$ cat config.mk
export PLATFORM = asap7
export DESIGN_NAME = bus_master_ctrl
export DESIGN_NICKNAME = d
export VERILOG_FILES = /design/src/rtl/bus_master_ctrl.sv
export SDC_FILE = /design/constraint.sdc
export NUM_CORES = 1
export LEC_CHECK = 0
export BUFFER_PORTS_ARGS = -buffer_cell BUFx3_ASAP7_75t_R
export CAP_MARGIN = 30
export CORE_ASPECT_RATIO = 0.9
export CORE_MARGIN = 1.5
export CORE_UTILIZATION = 45
export CORNER = TC
export CTS_CLUSTER_SIZE = 28
export DETAILED_ROUTE_END_ITERATION = 10
export PLACE_DENSITY = 0.71
export SYNTH_ARGS = -nofsm -noshare
export SYNTH_HDL_FRONTEND = slang
export SYNTH_SLANG_ARGS = --single-unit
export TNS_END_PERCENT = 5
$ cat constraint.sdc
# times in ps, capacitances in fF
create_clock -name clk -period 400 [get_ports clk]
set_input_delay 80 -clock clk [delete_from_list [all_inputs] [get_ports clk]]
set_output_delay 80 -clock clk [all_outputs]
set_load 1 [all_outputs]
$ cat src/rtl/bus_master_ctrl.sv
// Bus master front-end: takes a burst command over valid/ready, requests the
// bus from the arbiter, issues one beat per granted cycle with incrementing
// addresses, and returns read data through a two-stage registered path.
//
// state  | meaning
// IDLE   | ready for a command, no bus request
// REQ    | request raised, waiting for the first grant
// XFER   | one beat per granted cycle, stall while grant is low
// RDLAST | request dropped, capturing the final read word
// DONE   | one-cycle completion pulse
module bus_master_ctrl #(
    parameter int ADDR_W = 8,
    parameter int DATA_W = 8,
    parameter int LEN_W  = 4
) (
    input  logic              clk,
    input  logic              reset_n,
    input  logic              cmd_valid,
    output logic              cmd_ready,
    input  logic              cmd_wr,
    input  logic [ADDR_W-1:0] cmd_addr,
    input  logic [LEN_W-1:0]  cmd_len,
    input  logic [DATA_W-1:0] wdata,
    output logic              wdata_pop,
    output logic [DATA_W-1:0] rdata,
    output logic              rdata_valid,
    output logic              done,
    output logic              busy,
    output logic              m_req,
    input  logic              m_grant,
    output logic              m_en,
    output logic              m_wr,
    output logic [ADDR_W-1:0] m_addr,
    output logic [DATA_W-1:0] m_dout,
    input  logic [DATA_W-1:0] m_din
);

    typedef enum logic [2:0] {
        S_IDLE,
        S_REQ,
        S_XFER,
        S_RDLAST,
        S_DONE
    } state_t;

    state_t state, next_state;

    logic              wr_q;
    logic [ADDR_W-1:0] addr_q;
    logic [LEN_W-1:0]  len_q;
    logic [LEN_W-1:0]  beat_q;
    logic              rd_pend;
    logic              last_beat;

    assign last_beat = (beat_q == len_q - LEN_W'(1));

    // State register; reset abandons any burst in flight.
    always_ff @(posedge clk or negedge reset_n) begin
        if (!reset_n) begin
            state <= S_IDLE;
        end else begin
            state <= next_state;
        end
    end

    // Next-state decode.
    always_comb begin
        next_state = state;
        case (state)
            S_IDLE: begin
                if (cmd_valid) begin
                    next_state = (cmd_len == '0) ? S_DONE : S_REQ;
                end
            end
            S_REQ: begin
                if (m_grant) begin
                    next_state = S_XFER;
                end
            end
            S_XFER: begin
                if (m_grant && last_beat) begin
                    next_state = wr_q ? S_DONE : S_RDLAST;
                end
            end
            S_RDLAST: next_state = S_DONE;
            S_DONE:   next_state = S_IDLE;
            default:  next_state = S_IDLE;
        endcase
    end

    // Bus-side outputs, combinational from state, beat counter and grant.
    always_comb begin
        cmd_ready = (state == S_IDLE);
        busy      = (state != S_IDLE);
        m_req     = (state == S_REQ) || (state == S_XFER);
        m_en      = (state == S_XFER) && m_grant;
        m_wr      = m_en && wr_q;
        wdata_pop = m_en && wr_q;
        m_addr    = '0;
        m_dout    = '0;
        if (m_en) begin
            m_addr = addr_q + ADDR_W'(beat_q);
        end
        if (m_en && wr_q) begin
            m_dout = wdata;
        end
    end

    // Command latch on acceptance; beat counter advances on every issued beat.
    always_ff @(posedge clk or negedge reset_n) begin
        if (!reset_n) begin
            wr_q   <= 1'b0;
            addr_q <= '0;
            len_q  <= '0;
            beat_q <= '0;
        end else if (state == S_IDLE && cmd_valid) begin
            wr_q   <= cmd_wr;
            addr_q <= cmd_addr;
            len_q  <= cmd_len;
            beat_q <= '0;
        end else if (m_en) begin
            beat_q <= beat_q + LEN_W'(1);
        end
    end

    // Read return: slave data arrives the cycle after the beat and is
    // registered one more time, so rdata_valid trails m_en by two cycles.
    always_ff @(posedge clk or negedge reset_n) begin
        if (!reset_n) begin
            rd_pend     <= 1'b0;
            rdata       <= '0;
            rdata_valid <= 1'b0;
            done        <= 1'b0;
        end else begin
            rd_pend     <= m_en && !wr_q;
            rdata_valid <= rd_pend;
            if (rd_pend) begin
                rdata <= m_din;
            end
            done <= (next_state == S_DONE);
        end
    end

endmodule
==> results.toml, run 1 <==
[floorplan]
core_sq_um = 52.5
die_y_um = 10.0
die_area_sq_um = 108
io_pins = 65
start_util_pct = 47.1
die_x_um = 10.8
rows = 25

[timing]
setup_viol = 4
hold_slack_ps = 31.4
slew_viol_final = 0
fmax_ghz = 2.34
layout_setup_ws_ps = -27.4
relSlewSlack_pct = 69.8
hold_violations = 0
fin_crit_sh_pct = 107
rsz0062_at_grt = "yes"
min_period_ps = 427
worstMarginPinSlew_ps = 96.6
finalClockSkew_ps = 4.72

[drt]
first_pass_iters = 3
viasPerCell = 5.65
wire_per_inst_um = 1.61
drt_first_iter_violations = 27
m4_length_um = 66
vias = 1835
totalWireLength_um = 523
postRouteAntennaNets = 0
routedLengthm2_um = 188
drc = 0
wl_m3_um = 231

[logic_synthesis]
syn_area_sq_um = 24.7
synth_seq_cells = 30
ys_types = 28
yosysWarnings = 1
async_reset_ff_share_pct = 100
syn-instance-count = 174
synth_seq_area_share_pct = 46.0
synth_ff_type = "DFFASRHQNx1"
postSynthAreaPerCell_sq_um = 0.142

[final_layout]
synthToLayoutAreaGrowth_pct = 36.5
antenna_cells = 0
final_nets = 309
drive_gt1_share_pct = 46.5
final_core_util_pct = 64.3
num-fill-cells = 310
stdcell_count = 325

[outcome]
outcome = "finished with violations"
violations = "negative setup slack"

[worst_setup_path]
cp_common_cell = "MAJx2"
arrival_ps = 347
required_ps = 320
worstPathCellList = "NOR2x1 > FAx1 > MAJx2 > MAJx2 > OR4x1 > XOR2x2 > AND2x2 > BUFx3"
critPathTopFamily = "adder cells"
cpPeakStageDelay_ps = 69
r2r_setup_slack_ps = 107
ff2ff_path_depth = 6
path_max_fanout = 2
end_kind = "output pin"
crit_slowest_cell = "DFFASRHQNx1"
critPathKind = "register to output pin"
crit_buf_inv = 1
start_kind = "register"
crit_cells = 8

[global_routing]
grt_pass1_wl_um = 864
first_global_vias = 1849
grt_usage_pct = 6.30
grt_max_degree = 31
grt_overflow = 0

[clock_tree]
cts_num_sinks = 30
htreeDepth = 2
clk_latency_ps = 51
cts_buffers = 5
path_clk_slew_ps = 31
cts_max_path_buffers = 2
cts_root_buffer = "BUFx2"
postCtsHoldBufs = 0
cts_tree = "done"

[run]
maxCapViolCount = 0

[place]
dp_slack_ps = 9.23
dp_hpwl_um = 425
gp_congestion = 0.529
port_buffers = 64
dpl.cell_count = 315

[pwr]
peakVddDrop_v = 0.00243
power.density_mw_per_mm2 = 13500
leakage_nw = 26.8

[hold_path]
hold_class = "primary input to async pin"
## what timing repair did
| item | CTS | global route |
|---|---|---|
| pin swaps | 5 | 0 |
| gates cloned | 0 | 0 |
| resized for setup | 1 | 0 |
| setup endpoints to repair | 5 | 5 |
| setup buffers | 2 | 0 |
## layout by cell type (no fill, tap or decap)
master and count:
OA31x2 1, MAJx2 2, BUFx3 71, INVx3 3, BUFx8 1, AND2x2 24, BUFx2 5, AND4x1 2
OA21x2 4, AND2x4 1, NAND2x1 2, OR4x1 4, AO21x1 23, AO32x1 1, OR3x1 3, NOR3x1 2
NOR2x1 15, AO22x1 1, OR5x1 1, TIEHIx1 30, XNOR2x2 7, DFFASRHQNx1 30, OR2x2 2, XOR2x2 5
INVx2 2, AND3x1 10, INVx1 21, FAx1 2
## path summary, 6_finish.rpt
| path | from | end |
|---|---|---|
| max in group asynchronous | reset_n | wr_q |
| max | addr_q[0] | m_addr[7] |
| min in group clk | cmd_addr[2] | addr_q[2] |
| min reg2reg | wr_q | rd_pend |
| max reg2reg | done | beat_q[3] |
| min | reset_n | done |
## power breakdown
group | switching [mW] | internal, mW | leakage, nW
clock network | 0.0319 | 0.0231 | 0.733
logic | 0.102 | 0.136 | 21.2
registers | 0.0294 | 0.130 | 4.93
total | 0.164 | 0.290 | 26.8
## synth_stat cells (2+ instances only)
cell | number | area, sq um
XNOR2x2 | 7 | 1.12
FAx1 | 2 | 0.408
MAJx2 | 2 | 0.262
NOR2x1 | 15 | 1.31
NAND2x1 | 2 | 0.175
OA21x2 | 4 | 0.408
BUFx2 | 3 | 0.219
OR2x2 | 2 | 0.175
INVx1 | 22 | 0.962
BUFx3 | 3 | 0.262
OR3x1 | 3 | 0.262
AND3x1 | 10 | 0.875
AND2x2 | 24 | 2.10
OR4x1 | 4 | 0.408
XOR2x2 | 5 | 0.802
DFFASRHQNx1 | 30 | 11.4
AND4x1 | 2 | 0.204
AO21x1 | 23 | 2.01
NOR3x1 | 2 | 0.321
## layout make-up
type	instances	area, sq um	share of cell area, %
timing repair buffer	71	6.21	18.4
tie	30	1.31	3.89
tap	50	1.46	4.32
clock buffer	6	0.539	1.60
multi-input combinational	112	11.6	34.3
inverter	24	1.11	3.29
clock inverter	2	0.146	0.432
sequential	30	11.4	33.7
## kinds of logic after synthesis
family	count (synthesis)	synth area share (%)
simple gates	66	24.7
flops	30	46.0
buf+inv	31	6.96
compound gates	30	11.7
xor+xnor	12	7.79
other cells	1	0.177
fa+ha+maj	4	2.71
## worst register-to-register path: stages, from the launching register on
cell,delay (ps)
DFFASRHQNx1,87
INVx3,14
OR4x1,46
BUFx3,31
OR4x1,46
XOR2x2,37
AND2x4,18
## flip-flops by register name, summed over array words and instances (netlist names)
register / count
state: 2
wr_q: 1
addr_q: 8
rdata_valid: 1
done: 1
beat_q: 4
rd_pend: 1
rdata: 8
len_q: 4
## stage by stage
stage	power [mW]	TNS, ps	cell area, sq um
3_5_place_dp	0.402	0	32.8
3_3_place_gp	0.399	0	32.8
5_1_grt	0.473	-116	33.7
2_1_floorplan	0.341	0	26.0
6_report	0.454	-63.0	33.7
4_1_cts	0.457	-69.6	33.7
## metal layers
layer | share of wire (%) | up-vias | global-route usage (%)
M6 | 0 | 0 | 0
M5 | 6.9 | 0 | 2.95
M4 | 13 | 43 | 2.33
M3 | 44 | 147 | 11.7
M1 | - | 721 | -
M7 | 0 | - | 0
M2 | 36 | 924 | 14.0
(Power assumes the default switching activity.)
==> run 2, diff against run 1 <==
Settings changed: PLACE_DENSITY 0.71 to 0.73.
==> run 2 against run 1 <==
  * The run still ends with negative setup slack unresolved
  * Register-to-register slack got worse by 2 ps
  * Cell count stayed put
  * Power hardly changed
  * Critical endpoint unchanged
  * Largest power group unchanged
==> results.toml, run 2 (synthesis results as in run 1) <==
[outcome]
outcome = "finished with violations"
violations = "negative setup slack"

[final_layout]
final_nets = 309
stdcell_count = 325
layout_commonest_cell = "BUFx3"
multi_input_area_sq_um = 11.6
num-fill-cells = 307
final_core_util_pct = 64.3
antenna_cells = 0
top_regs = "addr_q: 8 flops, rdata: 8 flops"
drive_gt1_share_pct = 46.5
synthToLayoutAreaGrowth_pct = 36.5
layout_common_cells = "71 x BUFx3, 30 x DFFASRHQNx1, 30 x TIEHIx1"
ff_latch_area_sq_um = 11.4

[place]
port_buffers = 64
gp_congestion = 0.516
dp_hpwl_um = 425
dpl.cell_count = 315
dp_slack_ps = 18.8

[drt]
vias = 1855
wire_per_inst_um = 1.65
drt_first_iter_violations = 29
drc = 0
totalWireLength_um = 536
first_pass_iters = 2
postRouteAntennaNets = 0
viasPerCell = 5.71

[global_routing]
grt_overflow = 0
grt_usage_pct = 6.25
first_global_vias = 1822
grt_max_degree = 31
grt_pass1_wl_um = 856

[worst_setup_path]
critPathKind = "register to output pin"
start_kind = "register"
required_ps = 320
end_kind = "output pin"
arrival_ps = 338
path_max_fanout = 3

[floorplan]
io_pins = 65
die_y_um = 10.0
start_util_pct = 47.1
die_x_um = 10.8
core_sq_um = 52.5
die_area_sq_um = 108
rows = 25

[clock_tree]
path_clk_slew_ps = 30
cts_num_sinks = 30
clk_latency_ps = 50
htreeDepth = 2
cts_root_buffer = "BUFx2"
cts_tree = "done"
cts_max_path_buffers = 2
cts_buffers = 5

[timing]
tns_ps = -33.1
setup_viol = 3
fin_crit_sh_pct = 105
fmax_ghz = 2.39
min_period_ps = 418
finalClockSkew_ps = 4.50
relSlewSlack_pct = 70.6
worstMarginPinSlew_ps = 94.0
hold_violations = 0
slew_viol_final = 0
layout_setup_ws_ps = -18.1
rsz0062_at_grt = "yes"

[pwr]
leakage_nw = 26.8
power.density_mw_per_mm2 = 13400
peakVddDrop_v = 0.00266

[run]
maxCapViolCount = 0

[hold_path]
hold_class = "primary input to async pin"
run 2: per-layer routing:
metal | routed length (um) | GRT usage, % | share of wire, % | up-vias
M1 | - | - | - | 722
M2 | 201 | 13.5 | 38 | 972
M3 | 247 | 11.6 | 46 | 115
M4 | 43 | 2.36 | 8.0 | 46
M5 | 43 | 3.19 | 8.0 | 0
M6 | 0 | 0 | 0 | 0
M7 | 0 | 0 | 0 | -
run 2: where the power goes:
part	total [mW]	internal (mW)	switching [mW]
registers	0.160	0.131	0.0298
clock network	0.0545	0.0231	0.0315
logic	0.239	0.136	0.102
run 2: cell type report:
class,instances,area share [%]
multi-input combinational,112,34.3
sequential,30,33.7
timing repair buffer,71,18.4
tap,50,4.32
tie,30,3.89
inverter,24,3.29
clock buffer,6,1.60
clock inverter,2,0.432
run 2: critical path, cell delays in order, from the launching register on:
cell and delay [ps]:
DFFASRHQNx1 70, INVx2 19, FAx1 23, MAJx2 33, MAJx2 29, OR4x1 43, XOR2x2 35, AND2x2 19
BUFx3 16
run 2: metrics by stage:
stage	power [mW]	instance area [sq um]	hold slack (ps)
after CTS	0.455	33.6	33.7
after detailed placement	0.401	32.8	77.2
final	0.453	33.7	32.4
after global routing	0.473	33.7	31.4
after global placement	0.399	32.8	77.2
after floorplan	0.341	26.0	58.8
run 2: worst paths after layout:
path | slack [ps] | from | endpoint | cells after the start
max in group asynchronous | 338 | reset_n | addr_q[7] | 1
worst min-delay path | 32 | reset_n | done | 1
worst max-delay path | -18 | beat_q[1] | m_addr[7] | 8
worst min register to register | 75 | wr_q | rd_pend | 2
worst max register to register | 105 | done | beat_q[3] | 5
min in group clk | 43 | cmd_addr[3] | addr_q[3] | 2
run 2: timing repair:
action	CTS	global route
setup buffers	1	1
pin swaps	5	1
gates resized for setup	1	0
setup endpoints to repair	4	5
hold buffers	0	0
==> run 3, diff against run 2 <==
Settings changed: CTS_BUF_LIST set to BUFx8_ASAP7_75t_R.
Clock period 400 ps to 390 ps, I/O delays scaled along.
==> run 3 against run 2 <==
  * Sequential power grew 4%
  * The flow still finishes with violations (negative setup slack)
  * Clock power grew 62%
  * Largest power group unchanged
  * Clock skew shrank 2.2 ps
  * Hold slack gained 6.9 ps
  * Sequential share of layout area shrank 0.42 points
  * Critical path depth is the same
  * Setup slack lost 2.8 ps
  * Die area is the same
==> results.toml, run 3 (synthesis results as in run 1) <==
[outcome]
outcome = "finished with violations"
violations = "negative setup slack"

[clock_tree]
clk_latency_ps = 47
cts_buffers = 5
cts_max_path_buffers = 2
cts_tree = "done"
cts_num_sinks = 30
htreeDepth = 2
postCtsHoldBufs = 0
cts_root_buffer = "BUFx8"
path_clk_slew_ps = 14

[final_layout]
final_core_util_pct = 65.1
top_regs = "addr_q: 8 flops, rdata: 8 flops"
final_nets = 308
layout_common_cells = "70 x BUFx3, 30 x DFFASRHQNx1, 30 x TIEHIx1"
stdcell_count = 324
synthToLayoutAreaGrowth_pct = 38.2
layout_commonest_cell = "BUFx3"
antenna_cells = 0
ff_latch_area_sq_um = 11.4
multi_input_area_sq_um = 11.6
drive_gt1_share_pct = 46.4
num-fill-cells = 300

[drt]
drc = 0
drt_first_iter_violations = 24
postRouteAntennaNets = 0
totalWireLength_um = 527
first_pass_iters = 2
vias = 1890
viasPerCell = 5.83
wire_per_inst_um = 1.63

[worst_setup_path]
end_kind = "output pin"
required_ps = 312
start_kind = "register"
path_max_fanout = 2
critPathKind = "register to output pin"
ff2ff_path_depth = 5
arrival_ps = 333

[timing]
rsz0062_at_grt = "yes"
slew_viol_final = 0
relSlewSlack_pct = 70.9
layout_setup_ws_ps = -20.9
fin_crit_sh_pct = 105
worstMarginPinSlew_ps = 93.2
finalClockSkew_ps = 2.35
fmax_ghz = 2.43
hold_slack_ps = 39.3
min_period_ps = 411
setup_viol = 3
tns_ps = -41.7
hold_violations = 0

[place]
dp_hpwl_um = 425
port_buffers = 64
dpl.cell_count = 315
gp_congestion = 0.517

[pwr]
peakVddDrop_v = 0.00304
power.density_mw_per_mm2 = 14600
p_total_mw = 0.497
leakage_nw = 27.5

[floorplan]
core_sq_um = 52.5
io_pins = 65
rows = 25
die_y_um = 10.0
die_x_um = 10.8
start_util_pct = 47.1
die_area_sq_um = 108

[global_routing]
grt_pass1_wl_um = 849
first_global_vias = 1855
grt_max_degree = 31
grt_usage_pct = 6.27
grt_overflow = 0

[run]
maxCapViolCount = 0

[hold_path]
hold_class = "primary input to async pin"
==> run 3: cell types whose count changed in the layout (fill, tap and decap cells not counted) <==
cell   change
BUFx8      +5
BUFx2      -5
BUFx3      -1
==> run 3: critical path: stages, from the launching register on <==
cell         delay [ps]
DFFASRHQNx1          63
NOR2x1               21
FAx1                 27
MAJx2                33
MAJx2                29
OR4x1                43
XOR2x2               35
AND2x2               19
BUFx3                16
==> run 3: area by class of cell <==
class	instances	share of cell area [%]
tie cells	30	3.84
inverters	24	3.25
multi-input cells	112	33.9
flip-flops and latches	30	33.3
well taps	50	4.27
repair buffers	70	17.9
clock inverters	2	0.427
clock buffers	6	3.07
==> run 3: report_power, final <==
group | leakage (nW) | switching (mW) | total (mW) | internal [mW]
clock | 1.59 | 0.0342 | 0.0883 | 0.0540
combinational | 21.0 | 0.104 | 0.243 | 0.139
sequential | 4.93 | 0.0309 | 0.166 | 0.135
total | 27.5 | 0.169 | 0.497 | 0.328
==> run 3: final timing paths <==
| path | start | to | slack [ps] |
|---|---|---|---|
| worst max-delay path | beat_q[0] | m_addr[7] | -21 |
| worst min-delay path | reset_n | rdata[2] | 39 |
| worst max register to register | done | beat_q[3] | 100 |
| worst min register to register | wr_q | rd_pend | 77 |
| max in group asynchronous | reset_n | addr_q[7] | 326 |
| min in group clk | cmd_addr[3] | addr_q[3] | 50 |
==> run 3: layer usage <==
metal	vias to the layer above	GRT usage [%]	routed length, um
M1	719	-	-
M2	1004	13.5	196
M3	117	11.7	238
M4	50	2.06	47
M5	0	3.65	44
M6	0	0	0
M7	-	0	0
==> run 3: what timing repair did <==
action                                  in CTS  in global routing
gates cloned                                 0                  0
hold endpoints to repair                     0                  0
endpoints found under the setup margin       4                  5
resized for setup                            1                  0
setup buffers                                1                  0
pin swaps                                    7                  1
==> run 3: through the flow <==
| stage | worst slack (ps) | instance area, sq um |
|---|---|---|
| 4_1_cts | -22.4 | 34.1 |
| 6_report | -20.9 | 34.1 |
| 2_1_floorplan | 14.0 | 26.0 |
| 5_1_grt | -32.4 | 34.1 |
| 3_3_place_gp | 13.5 | 32.8 |
| 3_5_place_dp | 10.5 | 32.8 |
